==> src/rtl/fifo_byte_tx.sv <==
// Pops bytes from the FIFO read port and sends each one on tx as an 8N1 frame
// (start bit, 8 data bits LSB first, stop bit), CLKS_PER_BIT clocks per bit.
//
// state | meaning
// ------+---------------------------------------------------------------
// IDLE  | line high; pop when enabled and the FIFO has data
// POP   | rd_en drops; FIFO is presenting the popped byte
// LATCH | byte captured into the shift register; start bit begins
// START | start bit (tx=0) held for CLKS_PER_BIT cycles
// DATA  | 8 data bits, LSB first, each held CLKS_PER_BIT cycles
// STOP  | stop bit (tx=1); frame counted on exit
module fifo_byte_tx #(
  parameter int CLKS_PER_BIT = 4,
  parameter int DATA_W       = 8
) (
  input  logic              clk,
  input  logic              reset,
  input  logic              enable,
  input  logic              fifo_empty,
  input  logic [DATA_W-1:0] fifo_data,
  output logic              fifo_rd_en,
  output logic              tx,
  output logic              busy,
  output logic [7:0]        byte_count
);

  typedef enum logic [2:0] {
    S_IDLE,
    S_POP,
    S_LATCH,
    S_START,
    S_DATA,
    S_STOP
  } state_t;

  localparam logic [7:0] TICK_LAST = 8'(CLKS_PER_BIT - 1);

  state_t            state_q, state_d;
  logic [7:0]        tick_q, tick_d;
  logic [2:0]        bit_q, bit_d;
  logic [DATA_W-1:0] shreg_q, shreg_d;
  logic              rd_en_q, rd_en_d;
  logic              tx_q, tx_d;
  logic              busy_q, busy_d;
  logic [7:0]        count_q, count_d;
  logic              tick_done;
  logic              start_ok;

  assign tick_done = (tick_q == TICK_LAST);
  assign start_ok  = enable && !fifo_empty;

  always_ff @(posedge clk or negedge reset) begin
    if (!reset) begin
      state_q <= S_IDLE;
      tick_q  <= '0;
      bit_q   <= '0;
      shreg_q <= '0;
      rd_en_q <= 1'b0;
      tx_q    <= 1'b1;
      busy_q  <= 1'b0;
      count_q <= '0;
    end else begin
      state_q <= state_d;
      tick_q  <= tick_d;
      bit_q   <= bit_d;
      shreg_q <= shreg_d;
      rd_en_q <= rd_en_d;
      tx_q    <= tx_d;
      busy_q  <= busy_d;
      count_q <= count_d;
    end
  end

  always_comb begin
    state_d = state_q;
    case (state_q)
      S_IDLE:  if (start_ok) state_d = S_POP;
      S_POP:   state_d = S_LATCH;
      S_LATCH: state_d = S_START;
      S_START: if (tick_done) state_d = S_DATA;
      S_DATA:  if (tick_done && bit_q == 3'd7) state_d = S_STOP;
      S_STOP:  if (tick_done) state_d = S_IDLE;
      default: state_d = S_IDLE;
    endcase
  end

  // Next values for the registered outputs and datapath; the tick counter
  // restarts at every bit boundary.
  always_comb begin
    tick_d  = tick_q;
    bit_d   = bit_q;
    shreg_d = shreg_q;
    rd_en_d = 1'b0;
    tx_d    = tx_q;
    busy_d  = busy_q;
    count_d = count_q;
    case (state_q)
      S_IDLE: begin
        tx_d   = 1'b1;
        busy_d = 1'b0;
        tick_d = '0;
        if (start_ok) begin
          rd_en_d = 1'b1;
          busy_d  = 1'b1;
        end
      end
      S_POP: begin
        rd_en_d = 1'b0;
      end
      S_LATCH: begin
        shreg_d = fifo_data;
        tx_d    = 1'b0;
        tick_d  = '0;
      end
      S_START: begin
        if (tick_done) begin
          tick_d  = '0;
          bit_d   = '0;
          tx_d    = shreg_q[0];
          shreg_d = shreg_q >> 1;
        end else begin
          tick_d = tick_q + 8'd1;
        end
      end
      S_DATA: begin
        if (tick_done) begin
          tick_d = '0;
          if (bit_q == 3'd7) begin
            tx_d = 1'b1;
          end else begin
            tx_d    = shreg_q[0];
            shreg_d = shreg_q >> 1;
            bit_d   = bit_q + 3'd1;
          end
        end else begin
          tick_d = tick_q + 8'd1;
        end
      end
      S_STOP: begin
        if (tick_done) begin
          tick_d  = '0;
          count_d = count_q + 8'd1;
          busy_d  = 1'b0;
        end else begin
          tick_d = tick_q + 8'd1;
        end
      end
      default: begin
        tx_d   = 1'b1;
        busy_d = 1'b0;
        tick_d = '0;
      end
    endcase
  end

  assign fifo_rd_en = rd_en_q;
  assign tx         = tx_q;
  assign busy       = busy_q;
  assign byte_count = count_q;

endmodule

==> config.mk <==
export PLATFORM = ihp-sg13g2
export DESIGN_NAME = fifo_byte_tx
export DESIGN_NICKNAME = d
export VERILOG_FILES = /design/src/rtl/fifo_byte_tx.sv
export SDC_FILE = /design/constraint.sdc
export NUM_CORES = 1
export LEC_CHECK = 0
export BUFFER_PORTS_ARGS = -buffer_cell sg13g2_buf_4
export CORE_MARGIN = 24
export CORE_UTILIZATION = 40
export CTS_BUF_LIST = sg13g2_buf_8
export DETAILED_ROUTE_END_ITERATION = 7
export PLACE_DENSITY_LB_ADDON = 0.25
export SYNTH_ARGS = -nofsm -noshare
export SYNTH_HDL_FRONTEND = slang
export SYNTH_SLANG_ARGS = --single-unit
==> constraint.sdc <==
create_clock -name clk -period 2.9 [get_ports clk]
set_input_delay 0.87 -clock clk [delete_from_list [all_inputs] [get_ports clk]]
set_output_delay 0.87 -clock clk [all_outputs]
set_load 0.05 [all_outputs]
* Word level (Yosys, flattened, before mapping)
Index checks and enable logic that the tools add are counted.
Word-level totals: flip-flop bits (word level) 33, input bits 12, output and inout port bits 11
Operators by class: bitwise gates (word level) 2, reduce and logical (&&, ||, !) cells 15, add/subtract/negate cells 3, muxes and demuxes 22, eq/ne operators 13
Operators by type and width (count):
- $mux 8 | 4
- $pmux 8 s3 | 1
- $mux 3 | 6
- $pmux 3 s6 | 1
- $add 8x1->8 const B | 2
- $pmux 8 s2 | 1
- $ne 2x2->1 const B | 6
- $reduce_and 4->1 | 3
- $eq 3x3->1 const B | 3
- $eq 8x2->1 const B | 1
- $eq 3x2->1 const B | 2
- $mux 1 | 6
- $pmux 3 s2 | 1
- $pmux 1 s4 | 1
- $reduce_and 2->1 | 2
- $reduce_or 4->1 | 1
- $add 3x1->3 const B | 1
- $eq 3x1->1 const B | 1
- $logic_not 3->1 | 1
- $pmux 1 s3 | 1
- $reduce_and 3->1 | 1
- $reduce_bool 3->1 | 1
- $reduce_or 3->1 | 1
- $logic_and 1x1->1 | 2
- other kinds (4) | 5

* Longest topological paths before layout
Gate-level depths: netlist of run 1.
depth after elaboration 4, gate-level depth with buffers 7, mapped depth without buffers 5

* Worst setup path before layout of run 1
No wires, ideal clock.
kind input to register, from in fifo_empty, to reg state_q[0], arrival time 1.142 ns, slack 1.630 ns, buffers on the path 0, stages on the path 4, data required time 2.772 ns, cell sequence nand2b_1 > a21oi_1 > a21oi_1 > o21ai_1
Between the ends: word-level cells in the longest chain between the ends 4
RTL lines:
- from (decl) | RTL line 19 | input logic fifo_empty,
- $logic_not 1->1 | RTL line 50 | assign start_ok = enable && !fifo_empty;
- $logic_and 1x1->1 | RTL line 50
- $ne 2x2->1 (no line)
- $reduce_and 4->1 (no line)
- to (signal assigned) | RTL line 63 | state_q <= state_d;
- to (decl) | RTL line 38 | state_t state_q, state_d;
Every way passes these cells. A chain may end at the register's enable or synchronous reset.

* Final worst setup path of run 1
from reg state_q[2], to reg shreg_q[0]
Between the ends: word-level cells in the longest chain between the ends 3, elaborated cells on any way between the ends 9, those cells by class eq/ne (6); mux (1); reduce/logical (2)
RTL lines:
- $eq 3x3->1 / $eq 3x2->1 (equally long branches) | RTL line 97 | case (state_q)
- $ne 2x2->1 (no line) / $reduce_bool 3->1 (equally long branches)
- $reduce_and 4->1 (no line)
- to (signal assigned) | RTL line 66 | shreg_q <= shreg_d;
- to (decl) | RTL line 41 | logic [DATA_W-1:0] shreg_q, shreg_d;
Several ways; a longest one is shown, not always the timed one.

==> results.md, run 1 <==
* Setup-violating endpoint count in the final report at 0
* Flop-to-flop setup slack at about 1.4 ns
* Effective utilization at floorplan at 41.8%
* Tapcell count at 0
* Antenna violations before repair at 0
* Die X-Extent at 135 um
* Internal portion of total power at 1.07 mW
* Number of nets with antenna violations after detailed routing at 0
* Cell Chain, Critical Path: nand2b_1 > o21ai_1 > mux2_1 > mux2_1
* Arrival time at the worst endpoint at ~1.5 ns
* Buffer and inverter count on the worst path at 0
* Routed via count divided by cell count at 6.22
* Number of cells produced by synthesis at roughly 170
* Relative contribution of sequential cells to total power at 53.2%
* Max stage delay on crit path at 0.49 ns
* Post-Layout Cell Count at 207
* Critical path capture point type: flip-flop
* Final estimated routing congestion in global placement at 0.476
* Sink Count at 33
* Final critical path time including I/O delays and setup at 1.47 ns
* CTS tree: done
* Type of the setup path with the least slack: flip-flop to flip-flop
* Bufs on Longest Clock Path at 2
* Final wirelength at roughly 5100 um
* Number of diodes at 0
* Data required time at the worst endpoint at a little under 3 ns
* Fin. Hold Viols at 0
* Post-CTS Setup Bufs at 0
* Largest cells by area after synthesis: sg13g2_dfrbpq_1 (53%), sg13g2_mux2_1 (8.4%), sg13g2_o21ai_1 (5.1%)
* Startpoint type of the worst setup path: flip-flop
* H-Tree Level Count at 3
* Worst hold path endpoint: byte_count[2]
* Syn nets at 178
* Syn-to-layout area delta at 19.4%
* Max Clock Freq at roughly 700 MHz
* Proportion of total power due to net switching at 22.7%
* Worst reg2reg path startpoint: state_q[2]
* Inserted Clock Buffers at 9
* Count of cell types in the netlist at 27
* Average cell area after synthesis at 18.2 um2
* Detail-routed net length per standard cell at 24.9 um
* Min-Delay Path Depth at 1
* Maximum fanout count along the critical path at 7
* Metal3 wire length at 2250 um
* Overall Power at 1.39 mW
* Vias post-DR at between 1000 and 1500
* Status: finished clean
* Proportion of power drawn by the clock network at 26.6%
* Resized Gates After CTS at 0
* Wire length of the first global-routing pass at 8360 um
* Cell family with most CP delay: compound AO/OA/AOI/OAI gates
* Final total negative setup slack at 0 ns
* Total area of sequential cells at 0.00162 mm2
* Share of total power in combinational logic at between 20% and 30%
* Clock Pin Slew Worst Setup and Hold Paths at 0.03 ns
* DR pass1 iterations at 4
* Die ar. at 0.0182 mm2
* Share of final-layout standard cells stronger than drive strength 1 at 15.9%
* Global router's overall resource usage at 4.17%
* Clock skew after layout at 0.00520 ns
* Most common cell after layout, fill and taps aside: sg13g2_dfrbpq_1
* Highest-delay cell along the critical path: sg13g2_o21ai_1
* CP most frequent cell: sg13g2_mux2_1
* Yosys reg bits at 33
* Setup repair after global routing missed its margin: false
* Syn Std Cell Area at 0.00302 mm2
* Synthesis Warnings at 1
* Drt first-iter violations at 62
* Metal4 WL at between 70 and 80 um
* Clk Tree Root Cell: sg13g2_buf_8
* Switching power summed over all nets at 315 uW
* Sequential-to-total area share from yosys stat at 53.5%
* Die extent in y at 135 um
* Core region area at ~0.0072 mm2
* Number of maximum-capacitance constraint violations at 0
* PwrDens at 385 mW/mm2
* Most area-hungry cell type in the Yosys netlist: sg13g2_dfrbpq_1
* Number of rows created at floorplan at 22
* Via count of the first global-routing pass at 1369
* Worst vdd ir at roughly 2400 uV
* Cts-stage hold buffer count at 0
* Sum of overflow across all layers after global routing at 0
* I/O pin count at 23
* Static Leakage at 248 nW
* Launch point of the worst hold path: byte_count[2]
* Count of unresolved DRC violations after routing at 0
* Slew at the pin closest to its max-slew limit at 0.531 ns
* R2r endpoint: shreg_q[0]
* Origin of the worst setup path: state_q[2]
* Worst slew margin at between 70% and 80%
* Worst Hold Margin at 0.297 ns
* Number of cells on the worst reg-to-reg path at 4
* Type of the most critical hold path: flip-flop to flip-flop
* # nets final at 214
* Post-detailed-placement half-perimeter wirelength at 3920 um
* Setup slack after layout at 1.43 ns
* Worst setup slack before clock tree synthesis at 1.33 ns
* Max-fanout violation count at 0
* Proportion of netlist area held by the largest area contributor at 53.5%
* Highest-count cells in the layout ignoring fill and taps: sg13g2_dfrbpq_1 (33), sg13g2_buf_4 (22), sg13g2_o21ai_1 (17)
* Post-route clock period utilization at between 50 and 60%
* Final Max Slew Viols at 0
* Clock insertion delay at the later pin of the skew report at around 0.17 ns
* Number of port buffers at 22
* # placed instances at 191
* Multi-input gate area at 0.00132 mm2
* Routed length on Metal2 at 2820 um
* Number of filler cells placed in the layout at 414
* Pin count of the biggest net entering global routing at 9
==> registers in the layout, summed over array words and instances (netlist names) <==
name	cells
byte_count	8
shreg_q	8
tick_q	8
bit_q	3
state_q	3
busy	1
fifo_rd_en	1
tx	1
==> area by class of cell <==
class	instances	share of cell area, %
inverters	6	0.905
flip-flops and latches	33	44.8
multi-input cells	121	36.7
clock inverters	7	1.06
clock buffers	9	5.88
repair buffers	31	10.7
==> per-layer routing <==
metal / vias up / part of all wire, % / global-route usage (%)
Metal3: 13 / 44 / 6.58
Metal1: 682 / - / -
Metal4: 0 / 1.4 / 0
Metal2: 593 / 55 / 10.5
Metal5: - / 0 / 0
==> cell usage after synthesis <==
cell type and instances:
sg13g2_a21o_1 2, sg13g2_a21oi_1 4, sg13g2_a21oi_2 1, sg13g2_a22oi_1 3, sg13g2_and2_1 1, sg13g2_and3_1 1, sg13g2_and4_1 2, sg13g2_buf_1 3
sg13g2_buf_2 3, sg13g2_dfrbpq_1 33, sg13g2_inv_1 6, sg13g2_mux2_1 14, sg13g2_nand2_1 16, sg13g2_nand2b_1 4, sg13g2_nand3_1 13, sg13g2_nand3b_1 1
sg13g2_nand4_1 3, sg13g2_nor2_1 12, sg13g2_nor2b_1 4, sg13g2_nor3_1 3, sg13g2_nor4_1 1, sg13g2_nor4_2 1, sg13g2_o21ai_1 17, sg13g2_or3_1 2
sg13g2_or4_1 2, sg13g2_xnor2_1 8, sg13g2_xor2_1 6
==> through the flow <==
step                      area, um2  util [%]
after global placement         3360      46.5
after detailed placement       3360      46.5
after global routing           3610      49.9
final                          3610      49.9
after CTS                      3610      49.9
after floorplan                3020         -
==> power groups by stage <==
stage	registers, mW	logic (mW)	clock network (mW)
2_1_floorplan	0.734	0.220	0
4_1_cts	0.740	0.283	0.374
5_1_grt	0.747	0.312	0.392
3_5_place_dp	0.744	0.282	0
6_report	0.739	0.280	0.369
3_3_place_gp	0.743	0.274	0
==> worst register-to-register path, stage delays in order (launching register included) <==
cell	delay, ns
sg13g2_dfrbpq_1	0.25
sg13g2_nand2b_1	0.22
sg13g2_o21ai_1	0.49
sg13g2_mux2_1	0.27
sg13g2_mux2_1	0.11
==> worst max-delay path by stage <==
| stage | to | slack, ns | cells past startpoint |
|---|---|---|---|
| global placement | shreg_q[3] | 1.33 | 3 |
| global route | byte_count[7] | 1.29 | 5 |
| finish | shreg_q[0] | 1.43 | 4 |
| CTS | shreg_q[0] | 1.41 | 4 |
| detailed placement | shreg_q[3] | 1.33 | 3 |
| floorplan | state_q[0] | 1.63 | 4 |
==> cells by family after synthesis <==
family | Yosys count | synth area share [%]
xor+xnor | 14 | 6.72
buf+inv | 12 | 2.70
simple gates | 66 | 20.0
compound gates | 27 | 8.70
mux | 14 | 8.40
flops | 33 | 53.5
Note: power is estimated with default switching activity, not from simulation.
==> run 2: changes to the inputs <==
==> constraint.sdc (replaced) <==
create_clock -name clk -period 1.5 [get_ports clk]
set_input_delay 0.45 -clock clk [delete_from_list [all_inputs] [get_ports clk]]
set_output_delay 0.45 -clock clk [all_outputs]
set_load 0.05 [all_outputs]
==> results.md, run 2 (synthesis results as in run 1) <==
* Type of the setup path with the least slack: flip-flop to flip-flop
* Count of unresolved DRC violations after routing at 0 (unchanged)
* PwrDens at 734 mW/mm2 (+91%)
* # nets final at 221 (+3.3%)
* Post-detailed-placement half-perimeter wirelength at 3930 um (+0.23%)
* Die X-Extent at 135 um (unchanged)
* Static Leakage at 244 nW (-1.9%)
* Final critical path time including I/O delays and setup at 1.32 ns (-0.154 ns)
* Max Clock Freq at 759 MHz (+12%)
* Number of nets with antenna violations after detailed routing at 0 (unchanged)
* Die extent in y at 135 um (unchanged)
* Cts-stage hold buffer count at 0 (unchanged)
* # placed instances at 198 (+3.7%)
* Drt first-iter violations at 64 (+3.2%)
* Flop-to-flop setup slack at 0.18 ns (-1.25 ns)
* Metal3 wire length at 2270 um (+0.89%)
* Core region area at 0.00722 mm2 (unchanged)
* Final estimated routing congestion in global placement at 0.480 (+0.86%)
* DR pass1 iterations at 4 (unchanged)
* H-Tree Level Count at 3 (unchanged)
* Setup repair after global routing missed its margin: false
* Final Max Slew Viols at 0 (unchanged)
* Number of cells on the worst reg-to-reg path at 6 (+2)
* Worst reg2reg path startpoint: tick_q[4]
* Post-Layout Cell Count at 214 (+3.4%)
* Worst slew margin at 88.6% (+9.8 points)
* Final wirelength at 5120 um (-0.56%)
* Tapcell count at 0 (unchanged)
* Status: finished clean
* Effective utilization at floorplan at 41.8% (unchanged)
* Number of filler cells placed in the layout at 418 (+0.97%)
* Post-route clock period utilization at 87.8% (+37 points)
* Die ar. at 0.0182 mm2 (unchanged)
* Slew at the pin closest to its max-slew limit at 0.286 ns (-0.245 ns)
* Origin of the worst setup path: tick_q[4]
* Bufs on Longest Clock Path at 2 (unchanged)
* Via count of the first global-routing pass at 1356 (-0.95%)
* Total area of sequential cells at 0.00162 mm2 (unchanged)
* Routed via count divided by cell count at 6.00 (-3.6%)
* R2r endpoint: busy
* Global router's overall resource usage at 4.12% (-0.045 points)
* Highest-count cells in the layout ignoring fill and taps: sg13g2_dfrbpq_1 (33), sg13g2_buf_4 (22), sg13g2_o21ai_1 (17)
* Most common cell after layout, fill and taps aside: sg13g2_dfrbpq_1
* Detail-routed net length per standard cell at 23.9 um (-3.8%)
* Data required time at the worst endpoint at 1.55 ns (-1.40 ns)
* CTS tree: done
* Setup-violating endpoint count in the final report at 0 (unchanged)
* Max-fanout violation count at 0 (unchanged)
* Clk Tree Root Cell: sg13g2_buf_8
* Critical path endpoint: busy
* Post-CTS Setup Bufs at 0 (unchanged)
* I/O pin count at 23 (unchanged)
* Resized Gates After CTS at 0 (unchanged)
* Routed length on Metal2 at 2800 um (-0.78%)
* Clock insertion delay at the later pin of the skew report at 0.17 ns (about the same)
* Inserted Clock Buffers at 9 (unchanged)
* Number of diodes at 0 (unchanged)
* Antenna violations before repair at 0 (unchanged)
* Share of final-layout standard cells stronger than drive strength 1 at 15.4% (-0.52 points)
* Vias post-DR at 1283 (-0.39%)
* Pin count of the biggest net entering global routing at 9 (unchanged)
* Clock skew after layout at 0.00252 ns (-0.00269 ns)
* Number of maximum-capacitance constraint violations at 0 (unchanged)
* Type of the most critical hold path: flip-flop to flip-flop
* Post-route cell area at 0.00366 mm2 (+1.4%)
* Sink Count at 33 (unchanged)
* Syn-to-layout area delta at 21.1%
* Fin. Hold Viols at 0 (unchanged)
* Clock Pin Slew Worst Setup and Hold Paths at 0.03 ns (about the same)
* Post-DP Area at 0.00341 mm2 (+1.5%)
* Arrival time at the worst endpoint at 1.37 ns (-0.15 ns)
* Worst vdd ir at 4500 uV (+85%)
* Wire length of the first global-routing pass at 8320 um (-0.51%)
* Number of rows created at floorplan at 22 (unchanged)
* Metal4 WL at 44 um (-38%)
* Multi-input gate area at 0.00132 mm2 (unchanged)
* Final total negative setup slack at 0 ns (unchanged)
* Launch point of the worst hold path: byte_count[4]
* Maximum fanout count along the critical path at 6 (-1)
* Critical path capture point type: flip-flop
* Startpoint type of the worst setup path: flip-flop
* Sum of overflow across all layers after global routing at 0 (unchanged)
* Number of port buffers at 22 (unchanged)
run 2: where the power goes:
| part | total [mW] | internal [mW] | switching, mW |
|---|---|---|---|
| clock | 0.708 | 0.453 | 0.254 |
| combinational | 0.550 | 0.271 | 0.280 |
| sequential | 1.43 | 1.36 | 0.0704 |
| total | 2.69 | 2.08 | 0.604 |
run 2: metal layers:
layer / part of all wire, % / track usage (%) / vias up
Metal1: - / - / 695
Metal2: 55 / 10.3 / 577
Metal3: 44 / 6.58 / 11
Metal4: 0.86 / 0 / 0
Metal5: 0 / 0 / -
run 2: metrics by stage:
| stage | utilization, % | hold slack [ns] | total power, mW | setup WS [ns] |
|---|---|---|---|---|
| CTS | 50.7 | 0.298 | 2.71 | 0.182 |
| detailed placement | 47.2 | 0.290 | 1.99 | 0.193 |
| floorplan | - | 0.274 | 1.84 | 0.251 |
| global route | 50.7 | 0.304 | 2.82 | 0.0859 |
| finish | 50.7 | 0.296 | 2.69 | 0.183 |
| global placement | 47.2 | 0.276 | 1.97 | 0.238 |
run 2: area by class of cell:
type,instances,share of cell area (%)
sequential,33,44.2
clock inverter,7,1.04
timing repair buffer,38,11.9
inverter,6,0.892
multi-input combinational,121,36.2
clock buffer,9,5.80
run 2: how the worst min path moves through the flow:
stage | depth (start not counted) | to
after CTS | 1 | byte_count[4]
after global routing | 1 | byte_count[6]
after floorplan | 2 | bit_q[2]
after global placement | 1 | byte_count[7]
after detailed placement | 1 | byte_count[6]
final | 1 | byte_count[4]
run 2: critical path, stage by stage (launching register included):
cell and delay (ns):
sg13g2_dfrbpq_1 0.20, sg13g2_or4_1 0.28, sg13g2_or3_1 0.25, sg13g2_buf_1 0.13, sg13g2_nor2_1 0.13, sg13g2_o21ai_1 0.09
sg13g2_a21o_1 0.12
==> run 3: changes to the inputs <==
--- a/config.mk
+++ b/config.mk
@@ -10,6 +10,7 @@
 export CORE_UTILIZATION = 40
 export CTS_BUF_LIST = sg13g2_buf_8
 export DETAILED_ROUTE_END_ITERATION = 7
+export MAX_ROUTING_LAYER = Metal4
 export PLACE_DENSITY_LB_ADDON = 0.25
 export SYNTH_ARGS = -nofsm -noshare
 export SYNTH_HDL_FRONTEND = slang
==> results.md, run 3 (synthesis results as in run 1) <==
* CTS tree: done
* Final Max Slew Viols at 0 (unchanged)
* Clock skew after layout at 0.00279 ns (+0.000270 ns)
* Post-detailed-placement half-perimeter wirelength at 3930 um (unchanged)
* Core region area at 0.00722 mm2 (unchanged)
* Clk Tree Root Cell: sg13g2_buf_8
* H-Tree Level Count at 3 (unchanged)
* Antenna violations before repair at 0 (unchanged)
* Cell Chain, Critical Path: or4_1 > or3_1 > buf_1 > nor2_1 > o21ai_1 > a21o_1
* Slew at the pin closest to its max-slew limit at 0.287 ns (+0.000484 ns)
* Setup repair after global routing missed its margin: false
* PwrDens at 734 mW/mm2 (about the same)
* Inserted Clock Buffers at 9 (unchanged)
* Bufs on Longest Clock Path at 2 (unchanged)
* Min-Delay Path Depth at 1 (unchanged)
* Die X-Extent at 135 um (unchanged)
* Maximum fanout count along the critical path at 6 (unchanged)
* Type of the most critical hold path: flip-flop to flip-flop
* Critical path capture point type: flip-flop
* Resized Gates After CTS at 0 (unchanged)
* Buffer and inverter count on the worst path at 1 (unchanged)
* Share of final-layout standard cells stronger than drive strength 1 at 15.4% (unchanged)
* Type of the setup path with the least slack: flip-flop to flip-flop
* Final critical path time including I/O delays and setup at 1.32 ns (+0.00509 ns)
* Arrival time at the worst endpoint at 1.37 ns (about the same)
* I/O pin count at 23 (unchanged)
* Count of unresolved DRC violations after routing at 0 (unchanged)
* Worst vdd ir at 4470 uV (-0.68%)
* Number of nets with antenna violations after detailed routing at 0 (unchanged)
* Vias post-DR at 1289 (+0.47%)
* Detail-routed net length per standard cell at 24.1 um (+0.61%)
* Syn-to-layout area delta at 21.1% (unchanged)
* Data required time at the worst endpoint at 1.55 ns (about the same)
* Number of cells on the worst reg-to-reg path at 6 (unchanged)
* Max-fanout violation count at 0 (unchanged)
* Global router's overall resource usage at 5.72% (+1.6 points)
* Setup-violating endpoint count in the final report at 0 (unchanged)
* Highest-count cells in the layout ignoring fill and taps: sg13g2_dfrbpq_1 (33), sg13g2_buf_4 (22), sg13g2_o21ai_1 (17)
* Status: finished clean
* Clock insertion delay at the later pin of the skew report at 0.17 ns (about the same)
* Tapcell count at 0 (unchanged)
* Final wirelength at 5150 um (+0.61%)
* Number of diodes at 0 (unchanged)
* Cell family with most CP delay: simple AND/OR/NAND/NOR gates
* Number of maximum-capacitance constraint violations at 0 (unchanged)
* Via count of the first global-routing pass at 1364 (+0.59%)
* Sum of overflow across all layers after global routing at 0 (unchanged)
* Fin. Hold Viols at 0 (unchanged)
* Setup slack after layout at 0.178 ns (-0.00509 ns)
* Final estimated routing congestion in global placement at 0.589 (+23%)
* Post-CTS Setup Bufs at 0 (unchanged)
* Launch point of the worst hold path: byte_count[2]
* Static Leakage at 244 nW (unchanged)
* Effective utilization at floorplan at 41.8% (unchanged)
* DR pass1 iterations at 4 (unchanged)
* Max Clock Freq at 756 MHz (-0.38%)
* Pin count of the biggest net entering global routing at 9 (unchanged)
* Metal4 WL at 38 um (-14%)
* Worst reg2reg path startpoint: tick_q[4]
* # nets final at 221 (unchanged)
* Sink Count at 33 (unchanged)
* Number of port buffers at 22 (unchanged)
* Final total negative setup slack at 0 ns (unchanged)
* Routed length on Metal2 at 2770 um (-1.0%)
* R2r endpoint: busy
* Post-route clock period utilization at 88.2% (+0.34 points)
* Worst hold path endpoint: byte_count[2]
* Max stage delay on crit path at 0.28 ns (about the same)
* Worst setup slack before clock tree synthesis at 0.193 ns (unchanged)
* Clock Pin Slew Worst Setup and Hold Paths at 0.03 ns (about the same)
* Number of rows created at floorplan at 22 (unchanged)
* Die extent in y at 135 um (unchanged)
* Highest-delay cell along the critical path: sg13g2_or4_1
* Cts-stage hold buffer count at 0 (unchanged)
* Worst slew margin at 88.6% (about the same)
* Number of filler cells placed in the layout at 418 (unchanged)
* Most common cell after layout, fill and taps aside: sg13g2_dfrbpq_1
* Startpoint type of the worst setup path: flip-flop
* Wire length of the first global-routing pass at 8300 um (-0.18%)
* Drt first-iter violations at 64 (unchanged)
* Metal3 wire length at 2340 um (+2.9%)
* Flop-to-flop setup slack at 0.18 ns (about the same)
* Routed via count divided by cell count at 6.02 (+0.47%)
* Die ar. at 0.0182 mm2 (unchanged)
-- run 3: stage by stage --
stage / instance area, um2 / hold slack (ns) / cells / utilization (%) / total power [mW]
6_report: 3660 / 0.296 / 214 / 50.7 / 2.69
4_1_cts: 3660 / 0.298 / 214 / 50.7 / 2.71
3_3_place_gp: 3410 / 0.276 / 198 / 47.2 / 1.97
5_1_grt: 3660 / 0.304 / 214 / 50.7 / 2.82
2_1_floorplan: 3020 / 0.274 / 166 / - / 1.84
3_5_place_dp: 3410 / 0.290 / 198 / 47.2 / 1.99
-- run 3: per-layer routing --
| metal | up-vias | part of all wire [%] | GRT usage, % |
|---|---|---|---|
| Metal5 | - | 0 | - |
| Metal3 | 8 | 45 | 6.52 |
| Metal1 | 697 | - | - |
| Metal2 | 584 | 54 | 10.4 |
| Metal4 | 0 | 0.74 | 0 |
-- run 3: worst max path at each step --
stage | from | slack (ns) | cells past startpoint | end
final | tick_q[4] | 0.18 | 6 | busy
after global routing | tick_q[4] | 0.09 | 6 | busy
after CTS | tick_q[4] | 0.18 | 6 | busy
after detailed placement | tick_q[4] | 0.19 | 6 | busy
after global placement | state_q[2] | 0.24 | 5 | byte_count[7]
after floorplan | tick_q[4] | 0.25 | 5 | byte_count[7]
-- run 3: cell type report --
| cell class | instances | area (um2) | share of cell area [%] |
|---|---|---|---|
| Clock buffer | 9 | 212 | 5.80 |
| Sequential cell | 33 | 1620 | 44.2 |
| Multi-Input combinational cell | 121 | 1320 | 36.2 |
| Inverter | 6 | 32.7 | 0.892 |
| Clock inverter | 7 | 38.1 | 1.04 |
| Timing Repair Buffer | 38 | 435 | 11.9 |
-- run 3: report_power, final --
| group | total [mW] | switching [mW] | internal [mW] |
|---|---|---|---|
| Sequential | 1.43 | 0.0708 | 1.36 |
| Clock | 0.706 | 0.253 | 0.453 |
| Combinational | 0.551 | 0.280 | 0.271 |
